File: src/rtl/uart_rx_os.sv
// rtl/uart_rx_os.sv - 16x-oversampling UART receiver, 8N1 with majority-voted bits
// Optional even-parity bit enabled by defining UART_PARITY_EN.
module uart_rx_os #(
  parameter int CLK_FREQ = 100000000,
  parameter int BAUD     = 9600,
  parameter int OS       = 16
) (
  input  logic       clk,
  input  logic       rst,
  input  logic       rx,
  output logic [7:0] doutrx,
  output logic       donerx,
  output logic       ferr,
  output logic       perr,
  output logic       busy
);

  localparam int DIV_RAW  = CLK_FREQ / (BAUD * OS);
  localparam int TICK_DIV = (DIV_RAW < 1) ? 1 : DIV_RAW;
  localparam int TW       = (TICK_DIV > 1) ? $clog2(TICK_DIV) : 1;

`ifdef UART_PARITY_EN
  typedef enum logic [2:0] {IDLE, START, DATA, PARITY, STOP, WAIT_HIGH} state_t;
`else
  typedef enum logic [2:0] {IDLE, START, DATA, STOP, WAIT_HIGH} state_t;
`endif

  state_t        state;
  logic          rx_meta, rxs;
  logic [TW-1:0] tick_cnt;
  logic [3:0]    s;
  logic [2:0]    bit_idx;
  logic [7:0]    shreg;
  logic          v7, v8;
  logic          tick, vote, mid, last;

  assign tick = (state != IDLE) && (state != WAIT_HIGH) && (tick_cnt == TW'(TICK_DIV - 1));
  assign vote = (v7 & v8) | (v7 & rxs) | (v8 & rxs);
  assign mid  = tick && (s == 4'd9);
  assign last = tick && (s == 4'd15);

`ifdef UART_PARITY_EN
  logic par_acc, perr_r;
  assign perr = perr_r;
`else
  assign perr = 1'b0;
`endif

  always_ff @(posedge clk) begin
    if (!rst) begin
      rx_meta  <= 1'b1;
      rxs      <= 1'b1;
      state    <= IDLE;
      tick_cnt <= '0;
      s        <= 4'd0;
      bit_idx  <= 3'd0;
      shreg    <= 8'h00;
      v7       <= 1'b1;
      v8       <= 1'b1;
      doutrx   <= 8'h00;
      donerx   <= 1'b0;
      ferr     <= 1'b0;
      busy     <= 1'b0;
`ifdef UART_PARITY_EN
      par_acc  <= 1'b0;
      perr_r   <= 1'b0;
`endif
    end else begin
      rx_meta <= rx;
      rxs     <= rx_meta;
      donerx  <= 1'b0;
      ferr    <= 1'b0;
`ifdef UART_PARITY_EN
      perr_r  <= 1'b0;
`endif
      if (state == IDLE || state == WAIT_HIGH || tick) tick_cnt <= '0;
      else tick_cnt <= tick_cnt + 1'b1;

      if (tick) begin
        s <= s + 4'd1;
        if (s == 4'd7) v7 <= rxs;
        if (s == 4'd8) v8 <= rxs;
      end

      case (state)
        IDLE: begin
          s <= 4'd0;
          if (!rxs) begin
            state <= START;
            busy  <= 1'b1;
          end
        end
        START: begin
          if (mid && vote) begin
            state <= IDLE;
            busy  <= 1'b0;
          end else if (last) begin
            state   <= DATA;
            bit_idx <= 3'd0;
`ifdef UART_PARITY_EN
            par_acc <= 1'b0;
`endif
          end
        end
        DATA: begin
          if (mid) begin
            shreg <= {vote, shreg[7:1]};
`ifdef UART_PARITY_EN
            par_acc <= par_acc ^ vote;
`endif
          end
          if (last) begin
            if (bit_idx == 3'd7) begin
`ifdef UART_PARITY_EN
              state <= PARITY;
`else
              state <= STOP;
`endif
            end else begin
              bit_idx <= bit_idx + 3'd1;
            end
          end
        end
`ifdef UART_PARITY_EN
        PARITY: begin
          if (mid) par_acc <= par_acc ^ vote;
          if (last) state <= STOP;
        end
`endif
        STOP: begin
          // Decide mid-stop-bit so a start bit right behind it is still caught
          if (mid) begin
            if (vote) begin
              state <= IDLE;
              busy  <= 1'b0;
`ifdef UART_PARITY_EN
              if (par_acc) perr_r <= 1'b1;
              else begin
                doutrx <= shreg;
                donerx <= 1'b1;
              end
`else
              doutrx <= shreg;
              donerx <= 1'b1;
`endif
            end else begin
              state <= WAIT_HIGH;
              ferr  <= 1'b1;
`ifdef UART_PARITY_EN
              perr_r <= par_acc;
`endif
            end
          end
        end
        WAIT_HIGH: begin
          if (rxs) begin
            state <= IDLE;
            busy  <= 1'b0;
          end
        end
        default: begin
          state <= IDLE;
          busy  <= 1'b0;
        end
      endcase
    end
  end

endmodule

File: config.mk
export PLATFORM = ihp-sg13g2
export DESIGN_NAME = uart_rx_os
export DESIGN_NICKNAME = d
export VERILOG_FILES = /design/src/rtl/uart_rx_os.sv
export SDC_FILE = /design/constraint.sdc
export NUM_CORES = 1
export LEC_CHECK = 0
export ABC_AREA = 0
export BUFFER_PORTS_ARGS = -buffer_cell sg13g2_buf_2
export CAP_MARGIN = 20
export CELL_PAD_IN_SITES_DETAIL_PLACEMENT = 1
export CELL_PAD_IN_SITES_GLOBAL_PLACEMENT = 1
export CORE_ASPECT_RATIO = 0.8
export CORE_MARGIN = 20
export CORE_UTILIZATION = 48
export DETAILED_ROUTE_END_ITERATION = 8
export GPL_TIMING_DRIVEN = 0
export PLACE_DENSITY = 0.79
export RECOVER_POWER = 25
export SYNTH_ARGS = -nofsm -noshare
export SYNTH_HDL_FRONTEND = slang
export SYNTH_SLANG_ARGS = --single-unit
File: constraint.sdc
create_clock -name clk -period 1.7 [get_ports clk]
set_clock_uncertainty 0.2 [all_clocks]
set_input_delay 0.34 -clock clk [delete_from_list [all_inputs] [get_ports clk]]
set_output_delay 0.34 -clock clk [all_outputs]
set_load 0.01 [all_outputs]
# == Word-level counts from Yosys, hierarchy flattened ==
# Index checks and enable logic that the tools add are counted.
# classes
add_sub_neg,3
eq_ne,22
mux,22
bitwise_logic,7
n_reduce_logical,20
# ops
cell,count
$mux 3,12
$ne 2x2->1 const B,10
$pmux 3 s5,1
$eq 4x4->1 const B,3
$reduce_and 6->1,2
$add 10x1->10 const B,1
$eq 10x10->1 const B,1
$mux 1,7
$eq 3x2->1 const B,2
$eq 3x3->1 const B,2
$ne 3x3->1 const B,2
$pmux 3 s2,1
$reduce_and 2->1,3
$reduce_and 3->1,2
$logic_and 1x1->1,5
$pmux 1 s5,1
$reduce_and 5->1,1
$add 4x1->4 const B,1
$eq 4x3->1 const B,1
$reduce_or 2->1,2
$add 3x1->3 const B,1
$and 1x1->1,3
$eq 3x1->1 const B,1
$logic_not 3->1,1
other kinds (5),8
# totals
ff_bits,43
out_inout_bits,12

# == Depth between registers and ports, before layout ==
# Gate-level depths: netlist of the first run.
# logic_depth
word_depth,7
mapped_depth,6

# == Worst setup path before layout of the first run ==
# No wires, ideal clock.
# synth_timing
path_type,register -> register
start,register tick_cnt[0]
end,register shreg[7]
setup_time_ns,0.126
arrival_ns,1.088
t_required_ns,1.374
setup_slack_ns,0.285
stages_incl_launch_ff,7
path_buffers,1
period_less_slack_ns,1.415
cell_sequence,dfrbpq_1 -> nand2b_2 -> or4_1 -> nor4_2 -> buf_8 -> nand2_1 -> a21oi_1
# synth_via
elab_chain_cells,4
# synth_rtl
element,line_no,text
"start, declared",30,logic [TW-1:0] tick_cnt;
"start signal, assigned",77,else tick_cnt <= tick_cnt + 1'b1;
$eq 10x10->1,37,assign tick = (state != IDLE) && (state != WAIT_HIGH) && (tick_cnt == TW'(TICK_DIV - 1));
$logic_and 1x1->1,37,
$logic_and 1x1->1,39,assign mid = tick && (s == 4'd9);
$reduce_and 2->1 (no line),n/a,
"end signal, assigned",107,"shreg <= {vote, shreg[7:1]};"
"end, declared",33,logic [7:0] shreg;
# Every way passes these cells.
# A chain may end at the register's enable or synchronous reset.

# == Final worst setup path of the first run ==
# layout_timing
start,register tick_cnt[5]
end,register doutrx[4]
# layout_via
elab_chain_cells,4
# layout_rtl
element,line_no,text
$eq 10x10->1,37,
$logic_and 1x1->1,37,
$logic_and 1x1->1,39,
$reduce_and 3->1 (no line),n/a,
"end signal, assigned",143,doutrx <= shreg;
"end, declared",11,"output logic [7:0] doutrx,"
# Every way passes these cells.

==> implementation parameters, run 1 <==
Parameter                              Value

Status
  Outcome ... complete, no violations

Worst setup path
  Startpoint of the lowest-slack register-to-register path ... tick_cnt[5]
  Data arrival time of the critical path ... 1470 ps
  Critical Path Sink Type ... flip-flop
  Buf+Inv Stages, Crit Path ... 2
  Required @ worst endpoint ... 1620 ps
  Master of the slowest instance on the critical path ... sg13g2_dfrbpq_1
  Family of cells with the greatest summed delay on the critical path ... simple AND/OR/NAND/NOR gates
  Cells traversed along the worst timing path ... or2_1 -> nor4_2 -> buf_2 -> nand4_1 -> buf_4 -> mux2_1 -> and2_1
  Slowest cell delay on critical path ... 220 ps
  Setup slack, reg-to-reg ... 140 ps
  Crit Path Class ... flip-flop to flip-flop
  Path depth of the worst reg2reg path ... 7
  Worst R2R End ... doutrx[4]
  Max Fanout on Critical Path ... 8
  Kind of start point of the critical path ... flip-flop

Synth
  Number of warnings issued by yosys ... 1
  Combinational family with the most area after synthesis ... simple AND/OR/NAND/NOR gates
  Library cell occupying the most area in the post-synthesis netlist ... sg13g2_dfrbpq_1
  Top cells by area in the synthesized netlist ... sg13g2_dfrbpq_1, sg13g2_a21oi_1, sg13g2_nor2_1
  Post-synthesis sequential area ratio ... 53.7%
  Post-synthesis instance total ... 229
  Mux cell area share after synthesis ... 4.16%
  Simple logic cell fraction of the synthesized area ... 27.0%
  Post-Syn Area ... 0.00392 sq mm
  Compound-cell area share of the yosys netlist ... 7.36%
  Parity-gate share of the synthesized area counting xor and xnor cells ... 4.44%
  Number of distinct library cells after synthesis ... 33
  Synthesized area per cell ... 17.1 sq um
  Yosys top cell area share ... 53.7%
  Number of register bits inferred by synthesis ... 43

Timing
  Slew @ Worst Pin ... 256 ps
  Timing-limited maximum frequency ... 643 MHz
  Unrepaired setup endpoints after global routing ... no
  Final Max Slew Viols ... 0
  Shortest period the worst path allows ... 1560 ps
  Max-fanout violation count ... 0
  Final hold slack ... 68.5 ps
  Count of final hold-check violations ... 0
  Relative slew slack ... 89.8%
  Final Setup Violations ... 0
  Crit share post-route ... 91.5%

Finish
  Area growth syn-to-layout ... 17.2%
  Number of antenna diodes ... 0
  Layout cell share with drive strength beyond 1 ... 8.77%
  Final cell utilization of the core ... 60.3%
  Total number of nets in the final design ... 308
  Area taken by flip-flops and latches ... 0.00211 sq mm
  Total area of multi-input combinational cells ... 0.00172 sq mm
  Filler cells ... 518

Clocking
  Clock latency of the later-clocked register in the worst-skew pair ... 230 ps
  Sinks on the clock net ... 43
  Count of H-tree levels built during CTS ... 3
  Number of CTS-inserted buffers ... 9
  Max clock buf depth ... 2
  Clock tree from TritonCTS ... built
  Worst-path clk slew ... 50 ps
  Clock root buffer ... sg13g2_buf_4
  Hold buffer count at cts ... 0

Drt
  Post-route ant nets ... 0
  Routed WL ... 6660 um
  Vias per cell ... 5.41
  Wire length per cell after detailed routing ... 21.6 um
  WL Metal3 ... 3180 um
  Metal2 WL ... 3450 um
  Metal4 Routed Length ... 30 um
  Number of detailed-route iterations in the first pass ... 4
  Number of design rule violations left after detail routing ... 0
  Total number of vias ... 1665
  DR iter-0 viols ... 91

Worst hold path
  Min-delay worst type ... input port to flip-flop
  Hold endpoint ... rx_meta
  Worst hold stages ... 2
  Startpoint of the most critical hold path ... rx

Global route
  Remaining global-route overflow ... 0
  Pin count of the biggest net entering global routing ... 9
  Via count of the first global-routing pass ... 1879
  Total global routing track utilization ... 5.97%
  Global-route wire length before repair ... 11200 um
  Antenna violations before repair ... 0

Die
  Standard cell core area ... 0.00762 sq mm
  Rows ... 20
  I/O pins ... 15
  Die footprint ... 0.0170 sq mm
  Starting utilization of the core area ... 51.5%
  Die Height ... 121 um
  Tapcells ... 0
  Die X-Extent ... 141 um

Pwr
  Ratio of total power to cell area ... 403 mW/mm^2
  Post-route total power ... 1.85 mW
  Sequential share of power ... 73.8%
  P_sw ... 0.272 mW
  Relative contribution of the clock network to total power ... 23.6%
  Net Sw Frac ... 14.7%
  Relative contribution of combinational cells to total power ... 2.6%
  LEAKAGE ... 174 nW
  P_int ... 1.58 mW
  Max VDD drop ... 7070 uV

Placement
  Buffers on Ports ... 13
  Routability Congestion ... 0.461
  Post-DP HPWL ... 5120 um

Job
  Number of max-cap violations ... 0
==> placed cells by master, fill, tap and decap left out, types with 2 or more instances in the layout <==
cell type / instances
sg13g2_buf_1: 23
sg13g2_nand2b_1: 20
sg13g2_xor2_1: 7
sg13g2_nand3_1: 9
sg13g2_nor2_1: 24
sg13g2_tiehi: 43
sg13g2_nor3_1: 4
sg13g2_mux2_1: 9
sg13g2_or2_1: 3
sg13g2_buf_2: 6
sg13g2_nor2b_1: 4
sg13g2_nor4_1: 2
sg13g2_nand4_1: 5
sg13g2_nand2_1: 21
sg13g2_inv_1: 11
sg13g2_nand3b_1: 2
sg13g2_xnor2_1: 5
sg13g2_buf_4: 10
sg13g2_a21oi_1: 22
sg13g2_nor4_2: 4
sg13g2_and2_1: 11
sg13g2_o21ai_1: 7
sg13g2_nor2_2: 2
sg13g2_dfrbpq_1: 42
==> cell usage after synthesis <==
cell             count
sg13g2_dfrbpq_1     43
sg13g2_nor2_1       26
sg13g2_a21oi_1      22
sg13g2_nand2_1      22
sg13g2_nand2b_1     20
sg13g2_and2_1       11
sg13g2_mux2_1        9
sg13g2_nand3_1       9
sg13g2_o21ai_1       7
sg13g2_xor2_1        7
sg13g2_inv_1         6
sg13g2_buf_1         5
sg13g2_nand4_1       5
sg13g2_xnor2_1       5
sg13g2_nor2b_1       4
sg13g2_nor3_1        4
sg13g2_nor4_1        4
sg13g2_or2_1         3
sg13g2_nand3b_1      2
sg13g2_nor4_2        2
sg13g2_a221oi_1      1
sg13g2_a22oi_1       1
sg13g2_and3_1        1
sg13g2_and4_1        1
sg13g2_buf_2         1
sg13g2_buf_4         1
sg13g2_buf_8         1
sg13g2_nand2b_2      1
sg13g2_or2_2         1
sg13g2_or3_1         1
sg13g2_or4_1         1
sg13g2_tiehi         1
sg13g2_tielo         1
==> worst max-delay path by stage <==
stage	end	cells after the start	slack, ps	start
floorplan	shreg[7]	6	290	tick_cnt[0]
global placement	shreg[7]	6	20	state[0]
detailed placement	shreg[7]	7	-190	state[0]
CTS	shreg[6]	8	20	state[0]
global route	shreg[7]	8	40	tick_cnt[0]
finish	doutrx[4]	7	140	tick_cnt[5]
==> repair_timing <==
item                                    4_1_cts  5_1_grt
setup buffers                                 2        1
pin swaps                                     1        1
endpoints found under the hold margin         0        0
gates resized for setup                       1        8
endpoints found under the setup margin       16       23
==> per-stage QoR <==
| step | area, sq um | cells | setup WS [ps] | TNS (ps) |
|---|---|---|---|---|
| 4_1_cts | 4570 | 307 | 22.0 | 0 |
| 3_5_place_dp | 4390 | 291 | -195 | -1050 |
| 2_1_floorplan | 4230 | 271 | 285 | 0 |
| 6_report | 4590 | 308 | 144 | 0 |
| 5_1_grt | 4590 | 308 | 40.9 | 0 |
| 3_3_place_gp | 4340 | 284 | 16.7 | 0 |
==> final cells by class <==
class	instances	area share (%)
buffer	8	1.82
clock buffer	9	2.84
clock inverter	5	0.592
inverter	6	0.711
multi-input combinational	170	37.4
sequential	43	45.9
tie	44	6.95
timing repair buffer	23	3.83
==> sequential cells by signal, summed over array words and instances (netlist names), 3 cells and up <==
signal / cells
shreg: 8
state: 3
doutrx: 8
s: 4
bit_idx: 3
tick_cnt: 10
==> worst register-to-register path, stage delays in order, from the launching register on <==
cell and delay (ps):
sg13g2_dfrbpq_1 220, sg13g2_or2_1 140, sg13g2_nor4_2 190, sg13g2_buf_2 190, sg13g2_nand4_1 130, sg13g2_buf_4 150
sg13g2_mux2_1 150, sg13g2_and2_1 90
==> kinds of logic after synthesis <==
| kind of cell | after synthesis |
|---|---|
| simple gates | 118 |
| flops | 43 |
| compound gates | 31 |
| buf+inv | 14 |
| xor+xnor | 12 |
| mux | 9 |
| other cells | 2 |
==> per-layer routing <==
metal | GRT usage [%] | part of all wire (%)
Metal3 | 10.3 | 48
Metal5 | 0 | 0
Metal2 | 14.0 | 52
Metal4 | 0 | 0.45
==> power groups by stage <==
stage	Sequential [mW]	Clock, mW	Combinational [mW]
2_1_floorplan	1.38	0	0.0325
6_report	1.37	0.437	0.0483
3_3_place_gp	1.38	0	0.0433
5_1_grt	1.36	0.495	0.0553
4_1_cts	1.36	0.453	0.0469
3_5_place_dp	1.38	0	0.0466
(Power assumes the default switching activity.)
==> run 2, diff against run 1 <==
--- a/config.mk
+++ b/config.mk
@@ -6,14 +6,14 @@
 export NUM_CORES = 1
 export LEC_CHECK = 0
 export ABC_AREA = 0
-export BUFFER_PORTS_ARGS = -buffer_cell sg13g2_buf_2
 export CAP_MARGIN = 20
 export CELL_PAD_IN_SITES_DETAIL_PLACEMENT = 1
 export CELL_PAD_IN_SITES_GLOBAL_PLACEMENT = 1
 export CORE_ASPECT_RATIO = 0.8
 export CORE_MARGIN = 20
-export CORE_UTILIZATION = 48
+export CORE_UTILIZATION = 50
 export DETAILED_ROUTE_END_ITERATION = 8
+export DONT_BUFFER_PORTS = 1
 export GPL_TIMING_DRIVEN = 0
 export PLACE_DENSITY = 0.79
 export RECOVER_POWER = 25
==> implementation parameters, run 2 (synthesis gave the netlist of run 1 again) <==
Parameter                              Value

Global route
  Antenna violations before repair ... 0 (unchanged)
  Total global routing track utilization ... 5.83% (was 5.97%)
  Pin count of the biggest net entering global routing ... 9 (unchanged)
  Via count of the first global-routing pass ... 1743 (was 1879)
  GR Layer Usage Metal4 ... 0% (unchanged)
  Metal2 global-route usage ... 14.9% (was 14.0%)
  Global-route wire length before repair ... 10700 um (was 11200 um)
  Global routing usage on Metal3 ... 9.21% (was 10.3%)
  Remaining global-route overflow ... 0 (unchanged)
  Most crowded layer after global routing ... Metal2 (unchanged)

Drt
  Number of detailed-route iterations in the first pass ... 5 (was 4)
  Number of design rule violations left after detail routing ... 0 (unchanged)
  DR iter-0 viols ... 75 (was 91)
  Routed WL ... 6700 um (was 6660 um)
  Vias per cell ... 5.60 (was 5.41)
  Wire length per cell after detailed routing ... 22.6 um (was 21.6 um)
  Total number of vias ... 1658 (was 1665)
  Post-route ant nets ... 0 (unchanged)

Worst hold path
  Min-delay worst type ... input port to flip-flop (unchanged)
  Startpoint of the most critical hold path ... rst (was rx)
  Worst hold stages ... 2 (unchanged)
  Hold endpoint ... shreg[0] (was rx_meta)

Die
  Standard cell core area ... 0.00744 sq mm (was 0.00762 sq mm)
  Die footprint ... 0.0166 sq mm (was 0.0170 sq mm)
  Die X-Extent ... 139 um (was 141 um)
  Tapcells ... 0 (unchanged)
  Die Height ... 119 um (was 121 um)
  Rows ... 20 (unchanged)
  I/O pins ... 15 (unchanged)
  Starting utilization of the core area ... 52.7% (was 51.5%)

Clocking
  Clock root buffer ... sg13g2_buf_4 (unchanged)
  Sinks on the clock net ... 43 (unchanged)
  Max clock buf depth ... 2 (unchanged)
  Count of H-tree levels built during CTS ... 3 (unchanged)
  Clock tree from TritonCTS ... built (unchanged)
  Number of CTS-inserted buffers ... 9 (unchanged)
  Worst-path clk slew ... 40 ps (was 50 ps)
  Clock latency of the later-clocked register in the worst-skew pair ... 240 ps (was 230 ps)

Timing
  Final hold slack ... 51.7 ps (was 68.5 ps)
  Unrepaired setup endpoints after global routing ... no (unchanged)
  Slew @ Worst Pin ... 304 ps (was 256 ps)
  Max-fanout violation count ... 0 (unchanged)
  Shortest period the worst path allows ... 1600 ps (was 1560 ps)
  Relative slew slack ... 87.9% (was 89.8%)
  Final Max Slew Viols ... 0 (unchanged)
  Count of final hold-check violations ... 0 (unchanged)
  Crit share post-route ... 94.0% (was 91.5%)
  Final Setup Violations ... 0 (unchanged)
  Timing-limited maximum frequency ... 626 MHz (was 643 MHz)

Worst setup path
  Path depth of the worst reg2reg path ... 7 (unchanged)
  Crit Path Class ... flip-flop to flip-flop (unchanged)
  Max Fanout on Critical Path ... 8 (unchanged)
  Master of the slowest instance on the critical path ... sg13g2_or4_1 (was sg13g2_dfrbpq_1)
  Cells traversed along the worst timing path ... nand2b_2 -> or4_1 -> nor4_2 -> buf_8 -> buf_2 -> nand2_1 -> a21oi_1 (was or2_1 -> nor4_2 -> buf_2 -> nand4_1 -> buf_4 -> mux2_1 -> and2_1)
  Worst R2R End ... shreg[7] (was doutrx[4])
  Slowest cell delay on critical path ... 260 ps (was 220 ps)
  Family of cells with the greatest summed delay on the critical path ... simple AND/OR/NAND/NOR gates (unchanged)
  Required @ worst endpoint ... 1610 ps (was 1620 ps)
  Startpoint of the lowest-slack register-to-register path ... tick_cnt[0] (was tick_cnt[5])
  Buf+Inv Stages, Crit Path ... 2 (unchanged)
  Critical Path Sink Type ... flip-flop (unchanged)
  Setup slack, reg-to-reg ... 100 ps (was 140 ps)
  Kind of start point of the critical path ... flip-flop (unchanged)
  Data arrival time of the critical path ... 1500 ps (was 1470 ps)

Finish
  Area taken by flip-flops and latches ... 0.00211 sq mm (unchanged)
  Most frequent cells in the layout ... sg13g2_tiehi, sg13g2_dfrbpq_1, sg13g2_nor2_1 (unchanged)
  Area growth syn-to-layout ... 14.8% (was 17.2%)
  Layout Cells excl Fill ... 296 (was 308)
  Layout cell share with drive strength beyond 1 ... 7.43% (was 8.77%)
  Filler cells ... 491 (was 518)
  Number of flip-flops in the largest register ... 10 (unchanged)
  Total area of multi-input combinational cells ... 0.00170 sq mm (was 0.00172 sq mm)
  Register ranked first by flip-flop count ... tick_cnt (unchanged)
  Number of antenna diodes ... 0 (unchanged)
  Most frequent standard cell in the layout excluding fill and tap cells ... sg13g2_tiehi (unchanged)
  Total number of nets in the final design ... 296 (was 308)
  Registers with the most flip-flops ... tick_cnt: 10 flops, doutrx: 8 flops, shreg: 8 flops (unchanged)

Placement
  Cells after DPL ... 278 (was 291)
  Routability Congestion ... 0.470 (was 0.461)
  Post-DP HPWL ... 4990 um (was 5120 um)
  Buffers on Ports ... 0 (was 13)

Pwr
  Post-route total power ... 1.85 mW (about the same)
  Net Sw Frac ... 14.9% (was 14.7%)
  Relative contribution of combinational cells to total power ... 2.5% (was 2.6%)
  P_sw ... 0.276 mW (was 0.272 mW)
  Ratio of total power to cell area ... 412 mW/mm^2 (was 403 mW/mm^2)
  Max VDD drop ... 2740 uV (was 7070 uV)
  Relative contribution of the clock network to total power ... 23.8% (was 23.6%)
  Sequential share of power ... 73.7% (was 73.8%)
  P_int ... 1.58 mW (about the same)
  LEAKAGE ... 172 nW (was 174 nW)

Job
  Number of max-cap violations ... 0 (unchanged)

Status
  Outcome ... complete, no violations (unchanged)
[run 2: changes by cell type in the layout (fill, tap and decap cells not counted)]
cell | before | now
sg13g2_buf_2 | 6 | 3
sg13g2_nand2_2 | 1 | 0
sg13g2_nor4_2 | 4 | 3
sg13g2_buf_4 | 10 | 11
sg13g2_nor2_1 | 24 | 25
sg13g2_nand2_1 | 21 | 22
sg13g2_nor4_1 | 2 | 3
sg13g2_nor2_2 | 2 | 1
sg13g2_dlygate4sd3_1 | 0 | 1
sg13g2_buf_1 | 23 | 12
[run 2: area by class of cell]
cell class / count / share of cell area (%)
tie: 44 / 7.10
timing repair buffer: 11 / 2.22
sequential: 43 / 46.9
inverter: 6 / 0.726
multi-input combinational: 170 / 37.7
buffer: 8 / 1.85
clock inverter: 5 / 0.605
clock buffer: 9 / 2.90
[run 2: repair_timing]
item,in CTS,in global routing
endpoints found under the hold margin,1,0
endpoints found under the setup margin,10,22
setup buffers,1,2
hold buffers,1,0
pin swaps,1,2
gates resized for setup,1,6
[run 2: worst max-delay path by stage]
stage	start	to	slack (ps)	cells past startpoint
after detailed placement	state[0]	shreg[7]	-150	7
after floorplan	tick_cnt[0]	shreg[7]	290	6
after global routing	tick_cnt[0]	doutrx[5]	4	7
after CTS	state[0]	shreg[7]	3	7
after global placement	state[0]	shreg[7]	-6	6
final	tick_cnt[0]	shreg[7]	100	7
[run 2: metrics by stage]
stage	setup TNS (ps)	instance area [sq um]	utilization (%)	setup slack [ps]
detailed placement	-808	4280	57.5	-155
floorplan	0	4230	-	285
global route	0	4500	60.5	3.89
finish	0	4500	60.5	102
CTS	0	4460	60.0	3.28
global placement	-6.35	4230	56.8	-6.35
[run 2: power groups by stage]
stage / sequential, mW / clock, mW / combinational [mW]
3_5_place_dp: 1.38 / 0 / 0.0424
5_1_grt: 1.36 / 0.495 / 0.0539
2_1_floorplan: 1.38 / 0 / 0.0325
3_3_place_gp: 1.38 / 0 / 0.0392
4_1_cts: 1.37 / 0.454 / 0.0441
6_report: 1.37 / 0.442 / 0.0465
[run 2: layer usage]
layer   up-vias  wire, um
Metal1      897         -
Metal5        -         0
Metal3       25      2950
Metal4        0       126
Metal2      736      3630
==> run 3, diff against run 2 <==
--- a/config.mk
+++ b/config.mk
@@ -7,15 +7,13 @@
 export LEC_CHECK = 0
 export ABC_AREA = 0
 export CAP_MARGIN = 20
-export CELL_PAD_IN_SITES_DETAIL_PLACEMENT = 1
-export CELL_PAD_IN_SITES_GLOBAL_PLACEMENT = 1
 export CORE_ASPECT_RATIO = 0.8
 export CORE_MARGIN = 20
 export CORE_UTILIZATION = 50
 export DETAILED_ROUTE_END_ITERATION = 8
 export DONT_BUFFER_PORTS = 1
 export GPL_TIMING_DRIVEN = 0
-export PLACE_DENSITY = 0.79
+export PLACE_DENSITY = 0.66
 export RECOVER_POWER = 25
 export SYNTH_ARGS = -nofsm -noshare
 export SYNTH_HDL_FRONTEND = slang
==> implementation parameters, run 3 (synthesis gave the netlist of run 1 again) <==
Parameter                              Value

Worst hold path
  Hold endpoint ... shreg[0] (unchanged)
  Min-delay worst type ... input port to flip-flop (unchanged)
  Startpoint of the most critical hold path ... rst (unchanged)
  Worst hold stages ... 2 (unchanged)

Drt
  Wire length per cell after detailed routing ... 20.1 um (was 22.6 um)
  Routed WL ... 5950 um (was 6700 um)
  DR iter-0 viols ... 58 (was 75)
  Number of design rule violations left after detail routing ... 0 (unchanged)
  Total number of vias ... 1628 (was 1658)
  Vias per cell ... 5.50 (was 5.60)
  Post-route ant nets ... 0 (unchanged)
  Number of detailed-route iterations in the first pass ... 4 (was 5)

Pwr
  Max VDD drop ... 9710 uV (was 2740 uV)
  Ratio of total power to cell area ... 410 mW/mm^2 (was 412 mW/mm^2)
  LEAKAGE ... 195 nW (was 172 nW)

Die
  Rows ... 20 (unchanged)
  Starting utilization of the core area ... 52.7% (unchanged)
  Tapcells ... 0 (unchanged)
  I/O pins ... 15 (unchanged)
  Die footprint ... 0.0166 sq mm (unchanged)
  Die Height ... 119 um (unchanged)
  Die X-Extent ... 139 um (unchanged)
  Standard cell core area ... 0.00744 sq mm (unchanged)

Clocking
  Clock root buffer ... sg13g2_buf_4 (unchanged)
  Max clock buf depth ... 2 (unchanged)
  Worst-path clk slew ... 40 ps (about the same)
  Count of H-tree levels built during CTS ... 3 (unchanged)
  Sinks on the clock net ... 43 (unchanged)
  Number of CTS-inserted buffers ... 9 (unchanged)
  Clock latency of the later-clocked register in the worst-skew pair ... 230 ps (was 240 ps)
  Clock tree from TritonCTS ... built (unchanged)

Finish
  Layout cell share with drive strength beyond 1 ... 7.43% (unchanged)
  Register ranked first by flip-flop count ... tick_cnt (unchanged)
  Most frequent cells in the layout ... sg13g2_tiehi, sg13g2_dfrbpq_1, sg13g2_nor2_1 (unchanged)
  Filler cells ... 415 (was 491)
  Number of antenna diodes ... 0 (unchanged)
  Registers with the most flip-flops ... tick_cnt: 10 flops, doutrx: 8 flops, shreg: 8 flops (unchanged)
  Area growth syn-to-layout ... 14.6% (was 14.8%)
  Total number of nets in the final design ... 296 (unchanged)
  Layout Cells excl Fill ... 296 (unchanged)
  Most frequent standard cell in the layout excluding fill and tap cells ... sg13g2_tiehi (unchanged)
  Number of flip-flops in the largest register ... 10 (unchanged)

Worst setup path
  Path depth of the worst reg2reg path ... 7 (unchanged)
  Worst R2R End ... shreg[7] (unchanged)
  Critical Path Sink Type ... flip-flop (unchanged)
  Setup slack, reg-to-reg ... 150 ps (was 100 ps)
  Startpoint of the lowest-slack register-to-register path ... tick_cnt[1] (was tick_cnt[0])
  Max Fanout on Critical Path ... 8 (unchanged)
  Slowest cell delay on critical path ... 250 ps (was 260 ps)
  Kind of start point of the critical path ... flip-flop (unchanged)
  Crit Path Class ... flip-flop to flip-flop (unchanged)
  Data arrival time of the critical path ... 1460 ps (was 1500 ps)
  Cells traversed along the worst timing path ... nand2b_1 -> or4_1 -> nor4_2 -> buf_8 -> buf_2 -> nand2_1 -> a21oi_1 (was nand2b_2 -> or4_1 -> nor4_2 -> buf_8 -> buf_2 -> nand2_1 -> a21oi_1)
  Required @ worst endpoint ... 1610 ps (about the same)
  Master of the slowest instance on the critical path ... sg13g2_or4_1 (unchanged)

Timing
  Relative slew slack ... 87.9% (about the same)
  Worst setup slack after layout ... 146 ps (was 102 ps)
  Timing-limited maximum frequency ... 644 MHz (was 626 MHz)
  Slew @ Worst Pin ... 303 ps (was 304 ps)
  Shortest period the worst path allows ... 1550 ps (was 1600 ps)
  Crit share post-route ... 91.4% (was 94.0%)
  Final Max Slew Viols ... 0 (unchanged)
  Final Setup Violations ... 0 (unchanged)
  Count of final hold-check violations ... 0 (unchanged)
  Max-fanout violation count ... 0 (unchanged)
  Unrepaired setup endpoints after global routing ... no (unchanged)

Global route
  Pin count of the biggest net entering global routing ... 9 (unchanged)
  Via count of the first global-routing pass ... 1696 (was 1743)
  Antenna violations before repair ... 0 (unchanged)
  Remaining global-route overflow ... 0 (unchanged)
  Global-route wire length before repair ... 9710 um (was 10700 um)
  Total global routing track utilization ... 5.29% (was 5.83%)

Placement
  Pre-CTS WS ... -162 ps (was -155 ps)
  Post-DP HPWL ... 4500 um (was 4990 um)
  Buffers on Ports ... 0 (unchanged)
  Cells after DPL ... 278 (unchanged)
  Routability Congestion ... 0.468 (was 0.470)

Status
  Outcome ... complete, no violations (unchanged)

Job
  Number of max-cap violations ... 0 (unchanged)
## run 3: changes by cell type in the layout (fill, tap and decap cells not counted)
cell	delta
sg13g2_buf_2	+1
sg13g2_buf_4	-1
## run 3: report_power, final
| part | switching [mW] | internal (mW) | total, mW |
|---|---|---|---|
| sequential | 0.00575 | 1.36 | 1.37 |
| clock | 0.228 | 0.203 | 0.431 |
| combinational | 0.0315 | 0.0143 | 0.0458 |
| total | 0.265 | 1.58 | 1.84 |
## run 3: worst max-delay path by stage
stage / from / to / slack, ps / cells past startpoint
after floorplan: tick_cnt[0] / shreg[7] / 290 / 6
after global placement: state[0] / shreg[7] / 40 / 6
after detailed placement: state[0] / shreg[7] / -160 / 7
after CTS: state[0] / shreg[7] / 10 / 7
after global routing: tick_cnt[5] / tick_cnt[4] / 3 / 8
final: tick_cnt[1] / shreg[7] / 150 / 7
## run 3: area by class of cell
type | count | area [sq um] | share of cell area [%]
clock inverters | 5 | 27.2 | 0.606
flip-flops and latches | 43 | 2110 | 46.9
repair buffers | 11 | 94.3 | 2.10
multi-input cells | 170 | 1700 | 37.8
inverters | 6 | 32.7 | 0.727
plain buffers | 8 | 83.5 | 1.86
clock buffers | 9 | 131 | 2.91
tie cells | 44 | 319 | 7.11
## run 3: stage by stage
step	util [%]	hold WS [ps]	power, mW	cell area (sq um)	TNS, ps
after floorplan	-	52.6	1.41	4230	0
after global placement	56.8	55.3	1.42	4230	0
after detailed placement	57.5	58.0	1.43	4280	-860
after CTS	59.9	54.2	1.86	4460	0
after global routing	60.4	51.8	1.90	4490	0
final	60.4	55.3	1.84	4490	0
## run 3: timing repair
item                       4_1_cts  5_1_grt
setup buffers                    1        2
pin swaps                        1        2
setup endpoints to repair        6       24
gates resized for setup          0        6
hold endpoints to repair         1        0
hold buffers                     1        0
## run 3: worst max-delay path: cells and delay by family, from the launching register on
| kind | cells | cell delay (ps) |
|---|---|---|
| AO/OA/AOI/OAI | 1 | 80 |
| AND/OR/NAND/NOR | 4 | 660 |
| buffers and inverters | 2 | 240 |
| flip-flops | 1 | 240 |
## run 3: per-layer routing
metal / wire [um] / vias up / share of wire [%] / global-route usage (%)
Metal1: - / 896 / - / -
Metal2: 2940 / 701 / 49 / 12.2
Metal3: 2910 / 31 / 49 / 9.29
Metal4: 103 / 0 / 1.7 / 0.0862
Metal5: 0 / - / 0 / 0
